Note: the PDK is modified. The flow below ran on ASAP7 with modified .lib files, in which the cells' delays, pin capacitances and power were randomly rescaled. The results are therefore not those of the original ASAP7. The other PDK files (.lef, .gds, wire RC) are unchanged.

[src/rtl/tx_seq_pkg.sv]
// Shared definitions for the transmit FIFO write sequencer.
//   tx_state_e   : sequencer FSM states (IDLE, RUN, DONE)
//   *_W_DEF      : default address, data and burst-length widths
package tx_seq_pkg;

  localparam int ADDR_W_DEF = 8;
  localparam int DATA_W_DEF = 8;
  localparam int LEN_W_DEF  = 9;

  typedef enum logic [1:0] {
    ST_IDLE = 2'd0,
    ST_RUN  = 2'd1,
    ST_DONE = 2'd2
  } tx_state_e;

endpackage

[src/rtl/tx_addr_counter.sv]
// Loadable, enabled, wrapping address counter driving the ROM read address.
// Ports:
//   clk, rst_n  : clock, asynchronous active-low reset (count clears to 0)
//   load        : load load_value (takes priority over en)
//   load_value  : value to load
//   en          : increment by one, wrapping modulo 2^ADDR_W
//   count       : registered counter value
module tx_addr_counter
  import tx_seq_pkg::*;
#(
  parameter int ADDR_W = ADDR_W_DEF
) (
  input  logic              clk,
  input  logic              rst_n,
  input  logic              load,
  input  logic [ADDR_W-1:0] load_value,
  input  logic              en,
  output logic [ADDR_W-1:0] count
);

  always_ff @(posedge clk or negedge rst_n) begin
    if (!rst_n) begin
      count <= '0;
    end else if (load) begin
      count <= load_value;
    end else if (en) begin
      // natural overflow gives the modulo-2^ADDR_W wrap
      count <= count + 1'b1;
    end
  end

endmodule

[src/rtl/tx_fifo_write_sequencer.sv]
// Streams a programmed burst of words from the transmit pattern ROM into the
// FIFO write port. Started by a one-cycle start strobe while idle; honours
// fifo_full, pause and abort. Single (write) clock domain.
// Ports:
//   wr_clk, wr_rst_n          : clock, asynchronous active-low reset
//   start, start_addr, length : burst command (sampled only in IDLE)
//   pause, abort              : stall / terminate an active burst
//   fifo_full                 : FIFO full flag
//   rom_addr, rom_data        : registered ROM address, combinational ROM data
//   fifo_wr_en, fifo_wr_data  : FIFO write port
//   busy, done, aborted       : status (RUN level, completion pulse, abort pulse)
//   words_sent                : words written in the current or last burst
//   state_dbg                 : current FSM state, for observation only
//
// Write handshake: fifo_wr_en is the valid; !fifo_full is the ready. A word
// transfers on every rising edge where fifo_wr_en=1, and fifo_wr_en is never
// raised while fifo_full=1, so a transfer is exactly fifo_wr_en=1 at the edge.
module tx_fifo_write_sequencer
  import tx_seq_pkg::*;
#(
  parameter int ADDR_W = ADDR_W_DEF,
  parameter int DATA_W = DATA_W_DEF,
  parameter int LEN_W  = LEN_W_DEF
) (
  input  logic              wr_clk,
  input  logic              wr_rst_n,
  input  logic              start,
  input  logic [ADDR_W-1:0] start_addr,
  input  logic [LEN_W-1:0]  length,
  input  logic              pause,
  input  logic              abort,
  input  logic              fifo_full,
  output logic [ADDR_W-1:0] rom_addr,
  input  logic [DATA_W-1:0] rom_data,
  output logic              fifo_wr_en,
  output logic [DATA_W-1:0] fifo_wr_data,
  output logic              busy,
  output logic              done,
  output logic              aborted,
  output logic [LEN_W-1:0]  words_sent,
  output tx_state_e         state_dbg
);

  tx_state_e        state;
  tx_state_e        state_next;
  logic [LEN_W-1:0] remaining;
  logic             start_fire;

  assign start_fire   = (state == ST_IDLE) && start;
  assign fifo_wr_data = rom_data;
  assign state_dbg    = state;

  tx_addr_counter #(
    .ADDR_W (ADDR_W)
  ) u_addr_counter (
    .clk        (wr_clk),
    .rst_n      (wr_rst_n),
    .load       (start_fire),
    .load_value (start_addr),
    .en         (fifo_wr_en),
    .count      (rom_addr)
  );

  always_ff @(posedge wr_clk or negedge wr_rst_n) begin
    if (!wr_rst_n) begin
      state <= ST_IDLE;
    end else begin
      state <= state_next;
    end
  end

  // Next state and outputs. Inside RUN abort wins over stalls, stalls win
  // over the write.
  always_comb begin
    state_next = state;
    fifo_wr_en = 1'b0;
    busy       = 1'b0;
    done       = 1'b0;
    case (state)
      ST_IDLE: begin
        if (start) begin
          state_next = (length == '0) ? ST_DONE : ST_RUN;
        end
      end
      ST_RUN: begin
        busy = 1'b1;
        if (abort) begin
          state_next = ST_IDLE;
        end else if (!fifo_full && !pause) begin
          fifo_wr_en = 1'b1;
          if (remaining == LEN_W'(1)) begin
            state_next = ST_DONE;
          end
        end
      end
      ST_DONE: begin
        done       = 1'b1;
        state_next = ST_IDLE;
      end
      default: begin
        state_next = ST_IDLE;
      end
    endcase
  end

  // remaining and words_sent only move on a write, so an abort leaves
  // words_sent frozen at the count reached so far.
  always_ff @(posedge wr_clk or negedge wr_rst_n) begin
    if (!wr_rst_n) begin
      remaining  <= '0;
      words_sent <= '0;
      aborted    <= 1'b0;
    end else begin
      aborted <= (state == ST_RUN) && abort;
      if (start_fire) begin
        remaining  <= length;
        words_sent <= '0;
      end else if (fifo_wr_en) begin
        remaining  <= remaining - 1'b1;
        words_sent <= words_sent + 1'b1;
      end
    end
  end

endmodule

[config.mk]
export PLATFORM = asap7
export DESIGN_NAME = tx_fifo_write_sequencer
export DESIGN_NICKNAME = d
export VERILOG_FILES = /design/src/rtl/tx_seq_pkg.sv /design/src/rtl/tx_addr_counter.sv /design/src/rtl/tx_fifo_write_sequencer.sv
export SDC_FILE = /design/constraint.sdc
export NUM_CORES = 1
export LEC_CHECK = 0
export ABC_AREA = 1
export BC_NLDM_LIB_FILES = /design/modified/asap7sc7p5t_AO_RVT_FF_nldm_211120.lib /design/modified/asap7sc7p5t_INVBUF_RVT_FF_nldm_220122.lib /design/modified/asap7sc7p5t_OA_RVT_FF_nldm_211120.lib /design/modified/asap7sc7p5t_SIMPLE_RVT_FF_nldm_211120.lib /design/modified/asap7sc7p5t_SEQ_RVT_FF_nldm_220123.lib
export BUFFER_PORTS_ARGS = -buffer_cell BUFx2_ASAP7_75t_R
export CAP_MARGIN = 20
export CORE_MARGIN = 0.75
export CORE_UTILIZATION = 54
export CORNER = BC
export CTS_CLUSTER_DIAMETER = 20
export DETAILED_ROUTE_END_ITERATION = 8
export GPL_TIMING_DRIVEN = 0
export PLACE_DENSITY = 0.82
export SETUP_SLACK_MARGIN = 2.0
export SLEW_MARGIN = 20
export SYNTH_ARGS = -nofsm -noshare
export SYNTH_HDL_FRONTEND = slang
export SYNTH_SLANG_ARGS = --single-unit
[constraint.sdc]
# times in ps, capacitances in fF
create_clock -name wr_clk -period 160 [get_ports wr_clk]
set_clock_uncertainty 10 [all_clocks]
set_input_delay 32 -clock wr_clk [delete_from_list [all_inputs] [get_ports wr_clk]]
set_output_delay 32 -clock wr_clk [all_outputs]
set_load 1 [all_outputs]
[asap7_excerpts/config.mk]
# Some lines of asap7/config.mk
# The design's config.mk overrides what is set with ?=.
export DONT_USE_CELLS          = *x1p*_ASAP7* *xp*_ASAP7*
export DONT_USE_CELLS          += SDF* ICG*
export IO_PLACER_H             ?= M4
export IO_PLACER_V             ?= M5
export PLACE_DENSITY ?= 0.60
export MIN_ROUTING_LAYER       ?= M2
export MIN_CLK_ROUTING_LAYER   ?= M4
export MAX_ROUTING_LAYER       ?= M7
[asap7_excerpts/tech.lef]
# Some lines of asap7/lef/asap7_tech_1x_201209.lef
LAYER M2
  TYPE ROUTING ;
  DIRECTION HORIZONTAL ;
  WIDTH 0.018 ;
  PITCH 0.045 0.036 ;
END M2
LAYER M3
  TYPE ROUTING ;
  DIRECTION VERTICAL ;
  PITCH 0.036 ;
  WIDTH 0.018 ;
END M3
LAYER M4
  TYPE ROUTING ;
  DIRECTION HORIZONTAL ;
  PITCH 0.048 ;
  WIDTH 0.024 ;
END M4
LAYER M5
  TYPE ROUTING ;
  DIRECTION VERTICAL ;
  PITCH 0.048 ;
  WIDTH 0.024 ;
END M5
LAYER M6
  TYPE ROUTING ;
  DIRECTION HORIZONTAL ;
  PITCH 0.064 ;
  WIDTH 0.032 ;
END M6
LAYER M7
  TYPE ROUTING ;
  DIRECTION VERTICAL ;
  PITCH 0.064 ;
  WIDTH 0.032 ;
  TYPE ROUTING ;
  DIRECTION VERTICAL ;
END M7
# Some lines of asap7/lef/asap7sc7p5t_28_R_1x_220121a.lef
SITE asap7sc7p5t
  CLASS CORE ;
  SIZE 0.054 BY 0.270 ;
END asap7sc7p5t
[asap7_excerpts/setRC.tcl]
# Some lines of asap7/setRC.tcl
# kohm/um and fF/um, for estimates until the routed wires are extracted.
set_layer_rc -layer M2 -resistance 4.62311E-02 -capacitance 1.84542E-01
set_layer_rc -layer M3 -resistance 3.63251E-02 -capacitance 1.53955E-01
set_layer_rc -layer M4 -resistance 2.03083E-02 -capacitance 1.89434E-01
set_layer_rc -layer M5 -resistance 1.93005E-02 -capacitance 1.71593E-01
set_layer_rc -layer M6 -resistance 1.18619E-02 -capacitance 1.76146E-01
set_layer_rc -layer M7 -resistance 1.25311E-02 -capacitance 1.47030E-01
set_wire_rc -signal -resistance 3.23151E-02 -capacitance 1.73323E-01
set_wire_rc -clock -resistance 5.13971E-02 -capacitance 1.44549E-01
[asap7_excerpts/modified/cells.lib]
/* modified .lib (not the original values) */
/* Excerpt of the modified library that the flow read. It holds, for a selection of cell families,
   the type with the most instances after synthesis (run 1). Some cells of the worst setup path
   after layout (run 1) are included. Delay tables are given for some arcs of that path, cut to the
   rows and columns near its slews and loads. Further tables are examples, with their first few
   index points only. All files have the units and conditions of the first. Other cells, attributes
   and tables are omitted. */
/* /design/modified/asap7sc7p5t_AO_RVT_FF_nldm_211120.lib (modified) */
library (asap7sc7p5t_AO_RVT_FF_nldm_211120) {
  delay_model : table_lookup;
  capacitive_load_unit (1,ff);
  leakage_power_unit : "1pW";
  time_unit : "1ps";
  voltage_unit : "1V";
  nom_voltage : 0.77;
  lu_table_template (delay_template_7x7_x1) {
    variable_1 : input_net_transition;
    variable_2 : total_output_net_capacitance;
  }
  cell (AO21x1_ASAP7_75t_R) {
    area : 0.08748;
    leakage_power () {
      value : 102.519;
    }
    pin (Y) {
      direction : output;
      function : "(A1 * A2) + (B)";
      timing () {
        related_pin : "A1";
        timing_sense : positive_unate;
        timing_type : combinational;
        cell_rise (delay_template_7x7_x1) {
          index_1 ("5, 10");
          index_2 ("0.72, 1.44, 2.88");
          values ( \
            "11.075, 13.118, 16.7775", \
            "11.8635, 13.91, 17.5646" \
          );
        }
      }
    }
    pin (A1) {
      direction : input;
      capacitance : 0.73781;
    }
    pin (A2) {
      direction : input;
      capacitance : 0.754666;
    }
    pin (B) {
      direction : input;
      capacitance : 0.755011;
    }
  }
}
/* /design/modified/asap7sc7p5t_INVBUF_RVT_FF_nldm_220122.lib (modified) */
library (asap7sc7p5t_INVBUF_RVT_FF_nldm_211120) {
  lu_table_template (delay_template_7x7_x1) {
    variable_1 : input_net_transition;
    variable_2 : total_output_net_capacitance;
  }
  cell (BUFx2_ASAP7_75t_R) {
    area : 0.0729;
    leakage_power () {
      value : 97.416;
    }
    pin (Y) {
      direction : output;
      function : "A";
      timing () {
        related_pin : "A";
        timing_sense : positive_unate;
        timing_type : combinational;
        cell_rise (delay_template_7x7_x1) {
          index_1 ("20, 40");
          index_2 ("1.44, 2.88, 5.76");
          values ( \
            "11.6332, 13.1921, 15.9755", \
            "14.156, 15.7651, 18.5577" \
          );
        }
      }
    }
    pin (A) {
      direction : input;
      capacitance : 0.605894;
    }
  }
  cell (INVx1_ASAP7_75t_R) {
    area : 0.04374;
    leakage_power () {
      value : 28.0499;
    }
    pin (Y) {
      direction : output;
      function : "!A";
    }
    pin (A) {
      direction : input;
      capacitance : 0.642693;
    }
  }
  cell (INVx4_ASAP7_75t_R) {
    area : 0.08748;
    pin (Y) {
      direction : output;
      function : "!A";
      timing () {
        related_pin : "A";
        timing_sense : negative_unate;
        timing_type : combinational;
        cell_fall (delay_template_7x7_x1) {
          index_1 ("10, 20, 40");
          index_2 ("2.88, 5.76");
          values ( \
            "4.42512, 6.10788", \
            "5.56148, 7.75662", \
            "6.95872, 9.92417" \
          );
        }
      }
    }
    pin (A) {
      direction : input;
      capacitance : 2.4377;
    }
  }
}
/* /design/modified/asap7sc7p5t_OA_RVT_FF_nldm_211120.lib (modified) */
library (asap7sc7p5t_OA_RVT_FF_nldm_211120) {
  lu_table_template (delay_template_7x7_x1) {
    variable_1 : input_net_transition;
    variable_2 : total_output_net_capacitance;
  }
  power_lut_template (power_template_7x7_x1) {
    variable_1 : input_transition_time;
    variable_2 : total_output_net_capacitance;
  }
  cell (OAI21x1_ASAP7_75t_R) {
    area : 0.11664;
    leakage_power () {
      value : 67.7652;
    }
    pin (Y) {
      direction : output;
      function : "(!A1 * !A2) + (!B)";
      timing () {
        related_pin : "A1";
        timing_sense : negative_unate;
        timing_type : combinational;
        cell_rise (delay_template_7x7_x1) {
          index_1 ("5, 10");
          index_2 ("0.72, 1.44");
          values ( \
            "4.19326, 5.24702", \
            "5.02124, 6.05847" \
          );
        }
      }
      internal_power () {
        related_pin : "B";
        when : "(!A1 * A2)";
        rise_power (power_template_7x7_x1) {
          index_1 ("5, 10");
          index_2 ("0.72, 1.44");
          values ( \
            "0.618697, 0.63066", \
            "0.604364, 0.611583" \
          );
        }
      }
    }
    pin (A1) {
      direction : input;
      capacitance : 1.38792;
    }
    pin (A2) {
      direction : input;
      capacitance : 1.20839;
    }
    pin (B) {
      direction : input;
      capacitance : 1.54436;
    }
  }
}
/* /design/modified/asap7sc7p5t_SIMPLE_RVT_FF_nldm_211120.lib (modified) */
library (asap7sc7p5t_SIMPLE_RVT_FF_nldm_250407) {
  lu_table_template (delay_template_7x7) {
    variable_1 : input_net_transition;
    variable_2 : total_output_net_capacitance;
  }
  power_lut_template (power_template_7x7) {
    variable_1 : input_transition_time;
    variable_2 : total_output_net_capacitance;
  }
  cell (AND2x2_ASAP7_75t_R) {
    area : 0.08748;
    cell_leakage_power : 60.3171;
    leakage_power () {
      value : 60.3171;
    }
    pin (Y) {
      direction : output;
      function : "(A * B)";
      timing () {
        related_pin : "A";
        timing_sense : positive_unate;
        timing_type : combinational;
        cell_rise (delay_template_7x7) {
          index_1 ("5, 10, 20");
          index_2 ("1.44, 2.88");
          values ( \
            "13.3404, 15.6247", \
            "14.2309, 16.513", \
            "15.82, 18.1142" \
          );
        }
      }
    }
    pin (A) {
      direction : input;
      capacitance : 0.627735;
    }
    pin (B) {
      direction : input;
      capacitance : 0.640482;
    }
  }
  cell (NAND2x1_ASAP7_75t_R) {
    area : 0.08748;
    cell_leakage_power : 51.116;
    leakage_power () {
      value : 51.116;
    }
    pin (Y) {
      direction : output;
      function : "(!A) + (!B)";
      timing () {
        related_pin : "A";
        timing_sense : negative_unate;
        timing_type : combinational;
        cell_rise (delay_template_7x7) {
          index_1 ("5, 10");
          index_2 ("0.72, 1.44");
          values ( \
            "5.89375, 7.41547", \
            "7.13942, 8.67023" \
          );
        }
      }
      internal_power () {
        related_pin : "B";
        rise_power (power_template_7x7) {
          index_1 ("5, 10");
          index_2 ("0.72, 1.44, 2.88");
          values ( \
            "0.271942, 0.29732, 0.320541", \
            "0.248027, 0.270045, 0.295656" \
          );
        }
      }
    }
    pin (A) {
      direction : input;
      capacitance : 0.884764;
    }
    pin (B) {
      direction : input;
      capacitance : 0.886051;
    }
  }
  cell (NOR2x1_ASAP7_75t_R) {
    area : 0.08748;
    cell_leakage_power : 44.9554;
    leakage_power () {
      value : 44.9554;
    }
    pin (Y) {
      direction : output;
      function : "(!A * !B)";
    }
    pin (A) {
      direction : input;
      capacitance : 1.1657;
    }
    pin (B) {
      direction : input;
      capacitance : 1.18148;
    }
  }
  cell (NOR2x2_ASAP7_75t_R) {
    area : 0.1458;
    pin (Y) {
      direction : output;
      function : "(!A * !B)";
      timing () {
        related_pin : "B";
        timing_sense : negative_unate;
        timing_type : combinational;
        cell_rise (delay_template_7x7) {
          index_1 ("5, 10, 20, 40");
          index_2 ("2.88, 5.76, 11.52");
          values ( \
            "6.5363, 9.62078, 15.6769", \
            "7.7594, 10.8573, 16.9336", \
            "9.75086, 13.3974, 19.5048", \
            "12.3499, 17.1234, 24.5532" \
          );
        }
      }
    }
    pin (A) {
      direction : input;
      capacitance : 2.25589;
    }
    pin (B) {
      direction : input;
      capacitance : 2.38244;
    }
  }
  cell (OR2x2_ASAP7_75t_R) {
    area : 0.08748;
    cell_leakage_power : 104.663;
    leakage_power () {
      value : 104.663;
    }
    pin (Y) {
      direction : output;
      function : "(A) + (B)";
    }
    pin (A) {
      direction : input;
      capacitance : 0.568378;
    }
    pin (B) {
      direction : input;
      capacitance : 0.566322;
    }
  }
  cell (OR3x1_ASAP7_75t_R) {
    area : 0.08748;
    pin (Y) {
      direction : output;
      function : "(A) + (B) + (C)";
      timing () {
        related_pin : "A";
        timing_sense : positive_unate;
        timing_type : combinational;
        cell_fall (delay_template_7x7) {
          index_1 ("5, 10");
          index_2 ("2.88, 5.76");
          values ( \
            "13.1528, 17.0674", \
            "13.8039, 17.7207" \
          );
        }
      }
    }
    pin (A) {
      direction : input;
      capacitance : 0.647158;
    }
    pin (B) {
      direction : input;
      capacitance : 0.607055;
    }
    pin (C) {
      direction : input;
      capacitance : 0.639805;
    }
  }
  cell (TIEHIx1_ASAP7_75t_R) {
    area : 0.04374;
    cell_leakage_power : 0.579447;
    leakage_power () {
      value : 0.579447;
    }
    pin (H) {
      direction : output;
      function : "1";
    }
  }
  cell (XOR2x2_ASAP7_75t_R) {
    area : 0.16038;
    cell_leakage_power : 123.022;
    leakage_power () {
      value : 123.022;
    }
    pin (Y) {
      direction : output;
      function : "(A * !B) + (!A * B)";
      timing () {
        related_pin : "A";
        timing_sense : non_unate;
        timing_type : combinational;
        cell_rise (delay_template_7x7) {
          index_1 ("5, 10, 20");
          index_2 ("1.44, 2.88");
          values ( \
            "15.7255, 17.4855", \
            "16.7244, 18.4872", \
            "18.4616, 20.2259" \
          );
        }
      }
    }
    pin (A) {
      direction : input;
      capacitance : 0.886285;
    }
    pin (B) {
      direction : input;
      capacitance : 0.962749;
    }
  }
}
/* /design/modified/asap7sc7p5t_SEQ_RVT_FF_nldm_220123.lib (modified) */
library (asap7sc7p5t_SEQ_RVT_FF_nldm_220123) {
  lu_table_template (delay_template_7x7) {
    variable_1 : input_net_transition;
    variable_2 : total_output_net_capacitance;
  }
  power_lut_template (passive_power_template_7x1) {
    variable_1 : input_transition_time;
  }
  cell (DFFASRHQNx1_ASAP7_75t_R) {
    area : 0.37908;
    leakage_power () {
      value : 144.91;
    }
    pin (QN) {
      direction : output;
      function : "IQN";
      timing () {
        related_pin : "CLK";
        timing_sense : non_unate;
        timing_type : rising_edge;
        cell_rise (delay_template_7x7) {
          index_1 ("10, 20");
          index_2 ("1.44, 2.88, 5.76");
          values ( \
            "23.1006, 26.3084, 31.6302", \
            "24.5901, 27.7976, 33.1211" \
          );
        }
      }
    }
    pin (CLK) {
      direction : input;
      capacitance : 0.598751;
      internal_power () {
        when : "(!D * !RESETN * !SETN * !QN)";
        rise_power (passive_power_template_7x1) {
          index_1 ("5, 10, 20");
          values ( \
            "0.471645, 0.464821, 0.458211" \
          );
        }
      }
    }
    pin (D) {
      direction : input;
      capacitance : 0.741881;
    }
    pin (RESETN) {
      direction : input;
      capacitance : 0.955462;
    }
    pin (SETN) {
      direction : input;
      capacitance : 1.38571;
    }
    ff (IQN,IQNN) {
      clear : "!SETN";
      clocked_on : "CLK";
      next_state : "!D";
      preset : "!RESETN";
    }
  }
}
The following results are with the modified .lib, not the original.
; The excerpt's cells in the synthesized netlist (run 1)
[synth_cells_by_type]
columns = cell_type, count, total_area_um2
row1 = OAI21x1, 50, 5.832
row2 = INVx1, 48, 2.100
row3 = NAND2x1, 37, 3.237
row4 = DFFASRHQNx1, 29, 10.993
row5 = NOR2x1, 15, 1.312
row6 = BUFx2, 13, 0.948
row7 = OR2x2, 12, 1.050
row8 = XOR2x2, 7, 1.123
row9 = OR3x1, 3, 0.262
row10 = AND2x2, 2, 0.175
row11 = NOR2x2, 1, 0.146
row12 = AO21x1, 1, 0.087
row13 = INVx4, 1, 0.087
row14 = TIEHIx1, 1, 0.044
row15 = other types (11), 32, 4.097
row16 = total, 252, 31.493

; Cell delays on the worst setup path of the routed design (run 1)
; Extracted parasitics: loads include the wires, and delays are computed at the effective capacitance, not at the whole load.
[layout_path_start]
path_type = reg2out
launch_clk_at_ps = 25.4
[layout_path_arcs]
columns = cell_type, pins, edges, wire_delay_in_ps, input_transition_ps, fanout, output_load_fF, cell_delay_ps, t_out_ps
row1 = DFFASRHQNx1, CLK to QN, rise to rise, 0.0, 16.8, 3, 5.51, 32.1, 57.4
row2 = INVx4, A to Y, rise to fall, 0.1, 23.9, 3, 2.75, 5.7, 63.2
row3 = OR3x1, A to Y, fall to fall, 0.2, 6.9, 4, 5.20, 16.0, 79.4
row4 = NOR2x2, B to Y, fall to rise, 1.0, 17.5, 6, 8.30, 14.9, 95.4
row5 = BUFx2, A to Y, rise to rise, 1.2, 24.7, 1, 1.25, 12.0, 108.6
[layout_capture]
arrival_time_ps = 108.7
t_required_ps = 118.0
path_slack_ps = 9.3

The following results are with the modified .lib, not the original.
==> summary.txt, run 1 <==
STA
  – Maximum clock frequency: roughly 6600 MHz
  – Unrepaired setup endpoints after global routing: false
  – Slew @ Worst Pin: 83.9 ps
  – Relative slew slack: 0.738
  – Total count of max-transition violations in the final report: 0
  – Portion of the clock cycle consumed by the worst path in the final layout: 0.942
  – Minimum clock period: 151 ps
  – Number of hold violations in the final report: 0
  – Sum Neg Setup Slack: 0 ps
  – Final Setup Violations: 0

Outcome
  – Result of the run: completed

Worst hold path
  – HP Start: length[0]
  – HP Class: input port to flip-flop

Drt
  – Starting DRC count in detailed routing: 29
  – DRC violation count after routing: 0
  – 1st-pass router iterations: 3
  – Average wire per standard cell: approximately 1.5 um
  – Count of antenna-violating nets left after detailed routing: 0
  – Final WL: approximately 600 um
  – Total number of vias: ~2300
  – Per-cell via count in the routed design: a little under 6

CTS
  – Num CTS Buffers: 5
  – Register clock-pin slew on the reported worst setup and hold paths: ~17 ps
  – CTS tree: built
  – Buffer count from post-CTS setup fixing: 0
  – Clock insertion delay at the later pin of the skew report: 26 ps
  – Deepest clock path buffer count: 2
  – Clock sink total: 29
  – Cell chosen for the clock root: BUFx2_ASAP7_75t_R
  – Max H-tree Level: 2

Setup path
  – CP arrival: about 110 ps
  – Max stage delay cell, worst path: DFFASRHQNx1_ASAP7_75t_R
  – Largest incremental delay on the critical path: 32 ps
  – Critical path class: flip-flop to output pin
  – Data required time at the worst endpoint: approximately 120 ps
  – Cell-by-cell trace of the critical path: INVx4 -> OR3x1 -> NOR2x2 -> BUFx2
  – Worst Setup SP: state_dbg[1]$_DFFE_PN0P_
  – Worst setup EP type: output pin
  – Highest fanout seen on the critical path: 6
  – Worst setup SP type: flip-flop
  – Origin of the critical flop-to-flop path: state_dbg[1]$_DFFE_PN0P_

Pwr
  – Pleak: ~17 nW
  – Power per cell area: 44700 nW/um^2
  – Worst vdd ir: around 0.011 V

Synth
  – Per-instance average area after synthesis: between 0.1 and 0.15 sq um
  – Mapped Area: between 30 and 40 sq um
  – Cell taking the most area after synthesis: DFFASRHQNx1_ASAP7_75t_R
  – Number of unique standard cell types used by synthesis: 25
  – Top cells by area in the synthesized netlist: DFFASRHQNx1_ASAP7_75t_R, OAI21x1_ASAP7_75t_R, NAND2x1_ASAP7_75t_R, INVx1_ASAP7_75t_R, NOR2x1_ASAP7_75t_R
  – Share of the synthesized area in the top cell type: 0.349
  – Share of synthesized area occupied by flip-flops and latches: 0.349
  – Gate count of the mapped netlist: 252
  – Number of synthesis warnings: 1
  – Post-synthesis sequential element count: 29

Global route
  – Global-route wire length before repair: roughly 990 um
  – Grt ovf: 0
  – Largest net degree at the start of global routing: 30
  – Number of global-route vias before repair: roughly 2300
  – Global Route Usage Sum: 0.0904

Floorplanning
  – IO Pins: 62
  – Die Wd: 9.14 um
  – Initial core utilization: 0.547
  – Core region area: ~58 sq um
  – Die H: about 9.1 um
  – Standard-cell row count: 28
  – Floorplan die area: ~83 sq um

Finish
  – Final design area excluding fillers: between 30 and 40 sq um
  – Commonest non-fill, non-tap cells in the layout: BUFx2_ASAP7_75t_R, OAI21x1_ASAP7_75t_R, INVx1_ASAP7_75t_R
  – Number of diodes: 0
  – Post-layout nets: approximately 370
  – Leading cell type in the layout, fill and taps excluded: BUFx2_ASAP7_75t_R
  – Area growth from synthesis to layout: 23.3%
  – Ratio of cells with drive above 1 in the final layout: 0.346
  – Number of cells in the finished layout apart from fillers: between 300 and 400
  – # fillers: 343

Place
  – IO buf count: 53
  – Standard cell area after detailed placement: around 38 sq um
  – Half-perimeter wire length after detailed placement: roughly 460 um
  – Final RePlAce weighted congestion: 0.559
  – Placed Instances: about 400

Run
  – Number of maximum-capacitance violations: 0
per-layer routing:
metal / routed length [um] / up-vias / track usage
M1: - / 922 / -
M2: 228 / 1239 / 0.206
M3: 275 / 140 / 0.172
M4: 59 / 33 / 0.0336
M5: 21 / 0 / 0.0307
M6: 0 / 0 / 0
M7: 0 / - / 0
worst max-delay path: cells and delay by family, from the launching register on:
kind / cells / cell delay [ps]
flip-flops: 1 / 32
AND/OR/NAND/NOR: 2 / 31
buffers and inverters: 2 / 18
final cells by class:
type | instances | area, sq um | area share
Timing Repair Buffer | 53 | 3.86 | 0.0995
Buffer | 17 | 1.76 | 0.0454
Clock inverter | 3 | 0.190 | 0.00488
Tie cell | 29 | 1.27 | 0.0327
Clock buffer | 5 | 0.365 | 0.00939
Tap cell | 56 | 1.63 | 0.0421
Multi-Input combinational cell | 155 | 16.5 | 0.425
Sequential cell | 29 | 11.0 | 0.283
Inverter | 50 | 2.26 | 0.0582
kinds of logic after synthesis:
kind of cell	after synthesis	synth area share
AOI/OAI and AO/OA	63	0.229
xor gates and xnor gates	9	0.0458
buffers and inverters	67	0.128
DFF	29	0.349
other	1	0.00139
and+or+nand+nor	83	0.247
metrics by stage:
stage | setup WS, ps | total power [mW] | util | hold slack, ps
after floorplan | 32.9 | 1.41 | - | 12.7
after global placement | 14.6 | 1.56 | 0.664 | 14.3
after detailed placement | 13.1 | 1.57 | 0.664 | 14.7
after CTS | 9.49 | 1.74 | 0.675 | 5.13
after global routing | 4.77 | 1.80 | 0.675 | 4.21
final | 9.33 | 1.74 | 0.675 | 5.24
cells in the mapped netlist:
library cell             number
NOR2x1_ASAP7_75t_R           15
BUFx6f_ASAP7_75t_R            2
NAND2x2_ASAP7_75t_R           2
NOR3x1_ASAP7_75t_R            3
AND2x2_ASAP7_75t_R            2
BUFx2_ASAP7_75t_R            13
NOR2x2_ASAP7_75t_R            1
OR5x1_ASAP7_75t_R             1
OAI22x1_ASAP7_75t_R           1
OAI21x1_ASAP7_75t_R          50
XNOR2x2_ASAP7_75t_R           2
NAND2x1_ASAP7_75t_R          37
DFFASRHQNx1_ASAP7_75t_R      29
INVx1_ASAP7_75t_R            48
AO21x1_ASAP7_75t_R            1
TIEHIx1_ASAP7_75t_R           1
OR3x1_ASAP7_75t_R             3
BUFx12f_ASAP7_75t_R           2
OA211x2_ASAP7_75t_R           1
OR2x2_ASAP7_75t_R            12
XOR2x2_ASAP7_75t_R            7
OR4x1_ASAP7_75t_R             7
OA21x2_ASAP7_75t_R           10
INVx3_ASAP7_75t_R             1
INVx4_ASAP7_75t_R             1
power breakdown:
part | total, mW | switching (mW) | internal [mW]
combinational | 0.954 | 0.475 | 0.479
sequential | 0.609 | 0.112 | 0.497
clock | 0.174 | 0.114 | 0.0599
total | 1.74 | 0.701 | 1.04
timing repair:
item | CTS | global route
hold buffers | 0 | 0
gates resized for setup | 1 | 0
setup endpoints to repair | 1 | 0
state kept, by name (all words and copies together), names as in the netlist:
signal,flops
remaining,9
u_addr_counter.count,8
state_dbg,2
aborted,1
words_sent,9
path summary, 6_finish.rpt:
| check | endpoint | slack (ps) | depth (start not counted) |
|---|---|---|---|
| worst max-delay path | fifo_wr_en | 9 | 4 |
| worst min-delay path | remaining[0]$_DFFE_PN0P_ | 5 | 3 |
| worst max register to register | remaining[0]$_DFFE_PN0P_ | 16 | 8 |
| worst min register to register | remaining[1]$_DFFE_PN0P_ | 15 | 1 |
| max in group asynchronous | remaining[0]$_DFFE_PN0P_ | 110 | 1 |
| min in group asynchronous | words_sent[4]$_DFFE_PN0P_ | 10 | 1 |
No activity file was read; power rests on OpenSTA's default activity.
==> inputs of run 2 (changes only) <==
--- a/config.mk
+++ b/config.mk
@@ -18,3 +18,2 @@
 export PLACE_DENSITY = 0.82
-export SETUP_SLACK_MARGIN = 2.0
 export SLEW_MARGIN = 20
==> constraint.sdc (replaced) <==
# times in ps, capacitances in fF
create_clock -name wr_clk -period 160 [get_ports wr_clk]
set_clock_uncertainty 10 [all_clocks]
set_input_delay 16 -clock wr_clk [delete_from_list [all_inputs] [get_ports wr_clk]]
set_output_delay 16 -clock wr_clk [all_outputs]
set_load 1 [all_outputs]
The following results are with the modified .lib, not the original.
==> run 2 against run 1 <==
  * Sequential cell count stayed put
  * Combinational power up 2%
  * Global-route usage rose by 0.65 points
  * Highest routed layer unchanged
  * Sequential power hardly changed
==> summary.txt, run 2 (synthesis results as in run 1) <==
CTS
  – Num CTS Buffers: 5
  – CTS tree: built
  – Clock insertion delay at the later pin of the skew report: roughly 26 ps
  – Cell chosen for the clock root: BUFx2_ASAP7_75t_R
  – Deepest clock path buffer count: 2
  – Clock sink total: 29
  – Register clock-pin slew on the reported worst setup and hold paths: 17 ps
  – Max H-tree Level: 2
  – Resized Gates After CTS: 0

Global route
  – Global-route wire length before repair: approximately 1100 um
  – Grt ovf: 0
  – Global Route Usage Sum: 0.0969
  – Largest net degree at the start of global routing: 30
  – Number of global-route vias before repair: 2461

Setup path
  – Reg-to-Reg End: remaining[0]$_DFFE_PN0P_
  – Max stage delay cell, worst path: DFFASRHQNx1_ASAP7_75t_R
  – Cell-by-cell trace of the critical path: NAND2x2 -> NOR2x2 -> INVx3 -> NAND2x2 -> BUFx12f -> BUFx12f -> OA21x2 -> OAI21x1
  – R2R Setup Slk: between 10 and 15 ps
  – Critical path class: flip-flop to flip-flop
  – Worst setup EP type: flip-flop
  – Worst setup SP type: flip-flop
  – Data required time at the worst endpoint: around 170 ps
  – Largest incremental delay on the critical path: 32 ps
  – Highest fanout seen on the critical path: 10
  – CP arrival: 153 ps
  – Origin of the critical flop-to-flop path: state_dbg[1]$_DFFE_PN0P_
  – Length in cells of the worst reg-to-reg path: 8

STA
  – Slew @ Worst Pin: between 80 and 90 ps
  – Total count of max-transition violations in the final report: 0
  – Number of hold violations in the final report: 0
  – Minimum clock period: approximately 150 ps
  – Unrepaired setup endpoints after global routing: false
  – Final Setup Violations: 0
  – Worst path setup slack after routing: about 15 ps
  – Portion of the clock cycle consumed by the worst path in the final layout: 0.906
  – Sum Neg Setup Slack: 0 ps
  – Relative slew slack: 0.735
  – Maximum clock frequency: 6900 MHz

Finish
  – # fillers: about 330
  – Registers with the most flip-flops: remaining: 9 flops, words_sent: 9 flops, u_addr_counter.count: 8 flops
  – FF/Latch Area: around 11 sq um
  – Ratio of cells with drive above 1 in the final layout: 0.391
  – Area growth from synthesis to layout: 29.4%
  – Post-layout nets: 398
  – Commonest non-fill, non-tap cells in the layout: BUFx2_ASAP7_75t_R, OAI21x1_ASAP7_75t_R, INVx1_ASAP7_75t_R
  – Leading cell type in the layout, fill and taps excluded: BUFx2_ASAP7_75t_R
  – Number of diodes: 0
  – Multi-input combinational cell area: 16.4 sq um

Floorplanning
  – IO Pins: 62
  – Die H: slightly above 9 um
  – Initial core utilization: 0.547
  – Die Wd: 9.14 um
  – Standard-cell row count: 28
  – Floorplan die area: between 80 and 90 sq um
  – Core region area: around 58 sq um

Run
  – Number of maximum-capacitance violations: 0

Place
  – Post-Place Setup Slack: 20.3 ps
  – Final RePlAce weighted congestion: roughly 0.56
  – Half-perimeter wire length after detailed placement: ~460 um
  – IO buf count: 53

Drt
  – Total number of vias: approximately 2500
  – 1st-pass router iterations: 4
  – Per-cell via count in the routed design: 5.81
  – Final WL: approximately 630 um
  – Average wire per standard cell: between 1 and 1.5 um
  – Count of antenna-violating nets left after detailed routing: 0
  – DRC violation count after routing: 0
  – Starting DRC count in detailed routing: 29

Pwr
  – Pleak: 18.5 nW
  – Power per cell area: roughly 43000 nW/um^2
  – Worst vdd ir: between 0.01 and 0.015 V

Outcome
  – Result of the run: completed

Worst hold path
  – HP Class: input port to async pin
-- run 2: final cells by class --
class,count,area share
flip-flops and latches,29,0.270
clock inverters,3,0.00465
inverters,50,0.0555
tie cells,29,0.0311
multi-input cells,155,0.403
clock buffers,5,0.00895
repair buffers,80,0.143
well taps,56,0.0401
plain buffers,17,0.0433
-- run 2: power by group --
| group | leakage [nW] | internal (mW) | switching, mW |
|---|---|---|---|
| sequential | 2.41 | 0.497 | 0.112 |
| combinational | 15.7 | 0.492 | 0.477 |
| clock | 0.342 | 0.0599 | 0.114 |
-- run 2: what timing repair did --
action	in CTS	in global routing
hold buffers	26	1
setup buffers	0	0
endpoints found under the hold margin	29	1
-- run 2: worst max path at each step --
| stage | depth (start not counted) | start | end |
|---|---|---|---|
| floorplan | 8 | state_dbg[1]$_DFFE_PN0P_ | remaining[0]$_DFFE_PN0P_ |
| CTS | 4 | state_dbg[1]$_DFFE_PN0P_ | fifo_wr_en |
| global route | 8 | state_dbg[1]$_DFFE_PN0P_ | remaining[0]$_DFFE_PN0P_ |
| detailed placement | 8 | state_dbg[1]$_DFFE_PN0P_ | remaining[0]$_DFFE_PN0P_ |
| finish | 8 | state_dbg[1]$_DFFE_PN0P_ | remaining[0]$_DFFE_PN0P_ |
| global placement | 8 | state_dbg[1]$_DFFE_PN0P_ | remaining[0]$_DFFE_PN0P_ |
-- run 2: per-stage QoR --
step	utilization	instance area, sq um	power [mW]	hold WS [ps]	instances
2_1_floorplan	-	32.7	1.41	-3.30	280
4_1_cts	0.706	40.7	1.75	0.463	423
6_report	0.708	40.7	1.75	1.50	424
5_1_grt	0.708	40.7	1.81	4.17	424
3_5_place_dp	0.664	38.2	1.57	14.7	389
3_3_place_gp	0.664	38.2	1.56	14.3	389
-- run 2: routing by layer --
metal  vias up  wire (um)  global-route usage
M3         152        312               0.195
M2        1299        226               0.206
M6           0          0                   0
M5           0         22              0.0322
M4          36         69              0.0379
M1         976          -                   -
M7           -          0                   0
-- run 2: critical path: cells and delay by family, from the launching register on --
family	cells	cell delay, ps
simple gates	3	37
compound gates	2	13
buf+inv	3	38
flops	1	32
==> inputs of run 3 (changes only) <==
CELL_PAD_IN_SITES_DETAIL_PLACEMENT = 2   (was unset)
CELL_PAD_IN_SITES_GLOBAL_PLACEMENT = 2   (was unset)
CORE_UTILIZATION = 34   (was 54)
PLACE_DENSITY = 0.83   (was 0.82)
The following results are with the modified .lib, not the original.
==> run 3 against run 2 <==
  * Core utilization decreased by 26 points
  * Power is 0.24% higher
  * Final cell count grew 3.1%
  * Critical path depth stayed put
==> summary.txt, run 3 (synthesis results as in run 1) <==
CTS
  – Max H-tree Level: 2
  – Register clock-pin slew on the reported worst setup and hold paths: roughly 18 ps
  – Clock sink total: 29
  – Deepest clock path buffer count: 2
  – Resized Gates After CTS: 0
  – CTS tree: built
  – Clock insertion delay at the later pin of the skew report: approximately 26 ps
  – Cell chosen for the clock root: BUFx2_ASAP7_75t_R
  – Num CTS Buffers: 5

Finish
  – Number of cells in the finished layout apart from fillers: roughly 440
  – Area growth from synthesis to layout: 30.4%
  – Number of diodes: 0
  – Ratio of cells with drive above 1 in the final layout: 0.390
  – FF/Latch Area: 11.0 sq um
  – # fillers: 645
  – Registers with the most flip-flops: remaining: 9 flops, words_sent: 9 flops, u_addr_counter.count: 8 flops
  – Post-layout nets: around 400
  – Leading cell type in the layout, fill and taps excluded: BUFx2_ASAP7_75t_R
  – Commonest non-fill, non-tap cells in the layout: BUFx2_ASAP7_75t_R, OAI21x1_ASAP7_75t_R, INVx1_ASAP7_75t_R
  – Multi-input combinational cell area: 16.4 sq um

Setup path
  – Sum of buffers and inverters on the critical path: 3
  – Worst setup SP type: flip-flop
  – Max stage delay cell, worst path: DFFASRHQNx1_ASAP7_75t_R
  – Largest incremental delay on the critical path: between 30 and 40 ps
  – CP top delay family: simple AND/OR/NAND/NOR gates
  – Worst setup EP type: flip-flop
  – Origin of the critical flop-to-flop path: state_dbg[1]$_DFFE_PN0P_
  – Worst Setup SP: state_dbg[1]$_DFFE_PN0P_
  – Highest fanout seen on the critical path: 10
  – CP arrival: ~160 ps
  – Cell-by-cell trace of the critical path: NAND2x2 -> NOR2x2 -> INVx3 -> NAND2x2 -> BUFx12f -> BUFx12f -> OR2x2 -> OAI21x1
  – Data required time at the worst endpoint: approximately 170 ps
  – Critical path class: flip-flop to flip-flop

Place
  – IO buf count: 53
  – Placed Instances: slightly above 400
  – Half-perimeter wire length after detailed placement: ~550 um
  – Final RePlAce weighted congestion: approximately 0.54

Outcome
  – Result of the run: completed

Floorplanning
  – IO Pins: 62
  – Die H: about 11 um
  – Floorplan die area: 124 sq um
  – Die Wd: between 10 and 15 um
  – Standard-cell row count: 35
  – Initial core utilization: 0.347
  – Core region area: between 90 and 100 sq um

STA
  – Slew @ Worst Pin: about 83 ps
  – Unrepaired setup endpoints after global routing: false
  – Total count of max-transition violations in the final report: 0
  – Final Setup Violations: 0
  – Number of hold violations in the final report: 0
  – Portion of the clock cycle consumed by the worst path in the final layout: 0.922
  – Maximum clock frequency: 6780 MHz
  – Sum Neg Setup Slack: 0 ps
  – Minimum clock period: between 100 and 150 ps
  – Relative slew slack: 0.739

Pwr
  – Gate power share: 0.553
  – Cell internal pwr: 1.05 mW
  – Power per cell area: roughly 43000 nW/um^2
  – Switch share: 0.403
  – Worst vdd ir: about 0.0069 V
  – Share of power burned in registers: 0.347
  – Pleak: roughly 18 nW
  – Switching Power: ~710 uW
  – Clock network fraction of total power: 0.100

Run
  – Number of maximum-capacitance violations: 0

Global route
  – Largest net degree at the start of global routing: 30
  – Global-route wire length before repair: around 1200 um
  – Grt ovf: 0
  – Global Route Usage Sum: 0.0745
  – Number of global-route vias before repair: 2614

Drt
  – Starting DRC count in detailed routing: 28
  – Total number of vias: 2484
  – Count of antenna-violating nets left after detailed routing: 0
  – Average wire per standard cell: approximately 1.6 um
  – M3 routed wirelength: 373 um
  – Final WL: roughly 700 um
  – DRC violation count after routing: 0
  – Post-route M2 wirelength: about 260 um
  – Per-cell via count in the routed design: ~5.7
  – WL M4: roughly 43 um
  – 1st-pass router iterations: 2

Worst hold path
  – HP Start: length[1]
  – HP Class: input port to flip-flop
[run 3: cell count changes in the layout (fill, tap and decap cells not counted), sizes merged]
| cell | before | now |
|---|---|---|
| BUF | 102 | 101 |
[run 3: cell type report]
cell class | count | share of cell area
Clock buffer | 5 | 0.00887
Timing Repair Buffer | 79 | 0.140
Inverter | 50 | 0.0550
Tie cell | 29 | 0.0309
Buffer | 17 | 0.0430
Tap cell | 70 | 0.0497
Clock inverter | 3 | 0.00461
Sequential cell | 29 | 0.268
Multi-Input combinational cell | 155 | 0.400
[run 3: routing by layer]
layer | vias up | part of all wire | GRT usage
M1 | 974 | - | -
M2 | 1366 | 0.37 | 0.146
M3 | 104 | 0.53 | 0.165
M4 | 40 | 0.061 | 0.0268
M5 | 0 | 0.035 | 0.0217
M6 | 0 | 0 | 0
M7 | - | 0 | 0
[run 3: metrics by stage]
stage	area, sq um	worst slack [ps]	utilization	power [mW]	hold slack (ps)
2_1_floorplan	32.7	32.9	-	1.41	-3.30
3_3_place_gp	38.6	18.7	0.425	1.57	14.0
3_5_place_dp	38.6	16.8	0.425	1.58	14.3
4_1_cts	41.1	15.4	0.452	1.77	1.87
5_1_grt	41.1	9.17	0.452	1.82	1.78
6_report	41.1	12.4	0.452	1.76	2.42
[run 3: timing repair]
item                                   CTS  global route
endpoints found under the hold margin   29             0
setup buffers                            0             0
hold buffers                            26             0
[run 3: power groups by stage]
stage | Sequential [mW] | Clock, mW | Combinational [mW]
after floorplan | 0.606 | 0 | 0.809
after global placement | 0.617 | 0 | 0.951
after detailed placement | 0.621 | 0 | 0.962
after CTS | 0.611 | 0.179 | 0.981
after global routing | 0.618 | 0.189 | 1.02
final | 0.609 | 0.175 | 0.972
[run 3: worst paths after layout]
check | end | slack [ps] | cells after the start
min | remaining[1]$_DFFE_PN0P_ | 2 | 5
max reg2reg | remaining[3]$_DFFE_PN0P_ | 12 | 8
max in group asynchronous | u_addr_counter.count[2]$_DFFE_PN0P_ | 116 | 2
min in group asynchronous | aborted$_DFF_PN0_ | 4 | 2
max | remaining[3]$_DFFE_PN0P_ | 12 | 8
min reg2reg | remaining[1]$_DFFE_PN0P_ | 14 | 1
[run 3: worst register-to-register path, stage delays in order (launching register included)]
cell and delay (ps):
DFFASRHQNx1_ASAP7_75t_R 33, NAND2x2_ASAP7_75t_R 14, NOR2x2_ASAP7_75t_R 15, INVx3_ASAP7_75t_R 20, NAND2x2_ASAP7_75t_R 11, BUFx12f_ASAP7_75t_R 10, BUFx12f_ASAP7_75t_R 14, OR2x2_ASAP7_75t_R 11
OAI21x1_ASAP7_75t_R 3
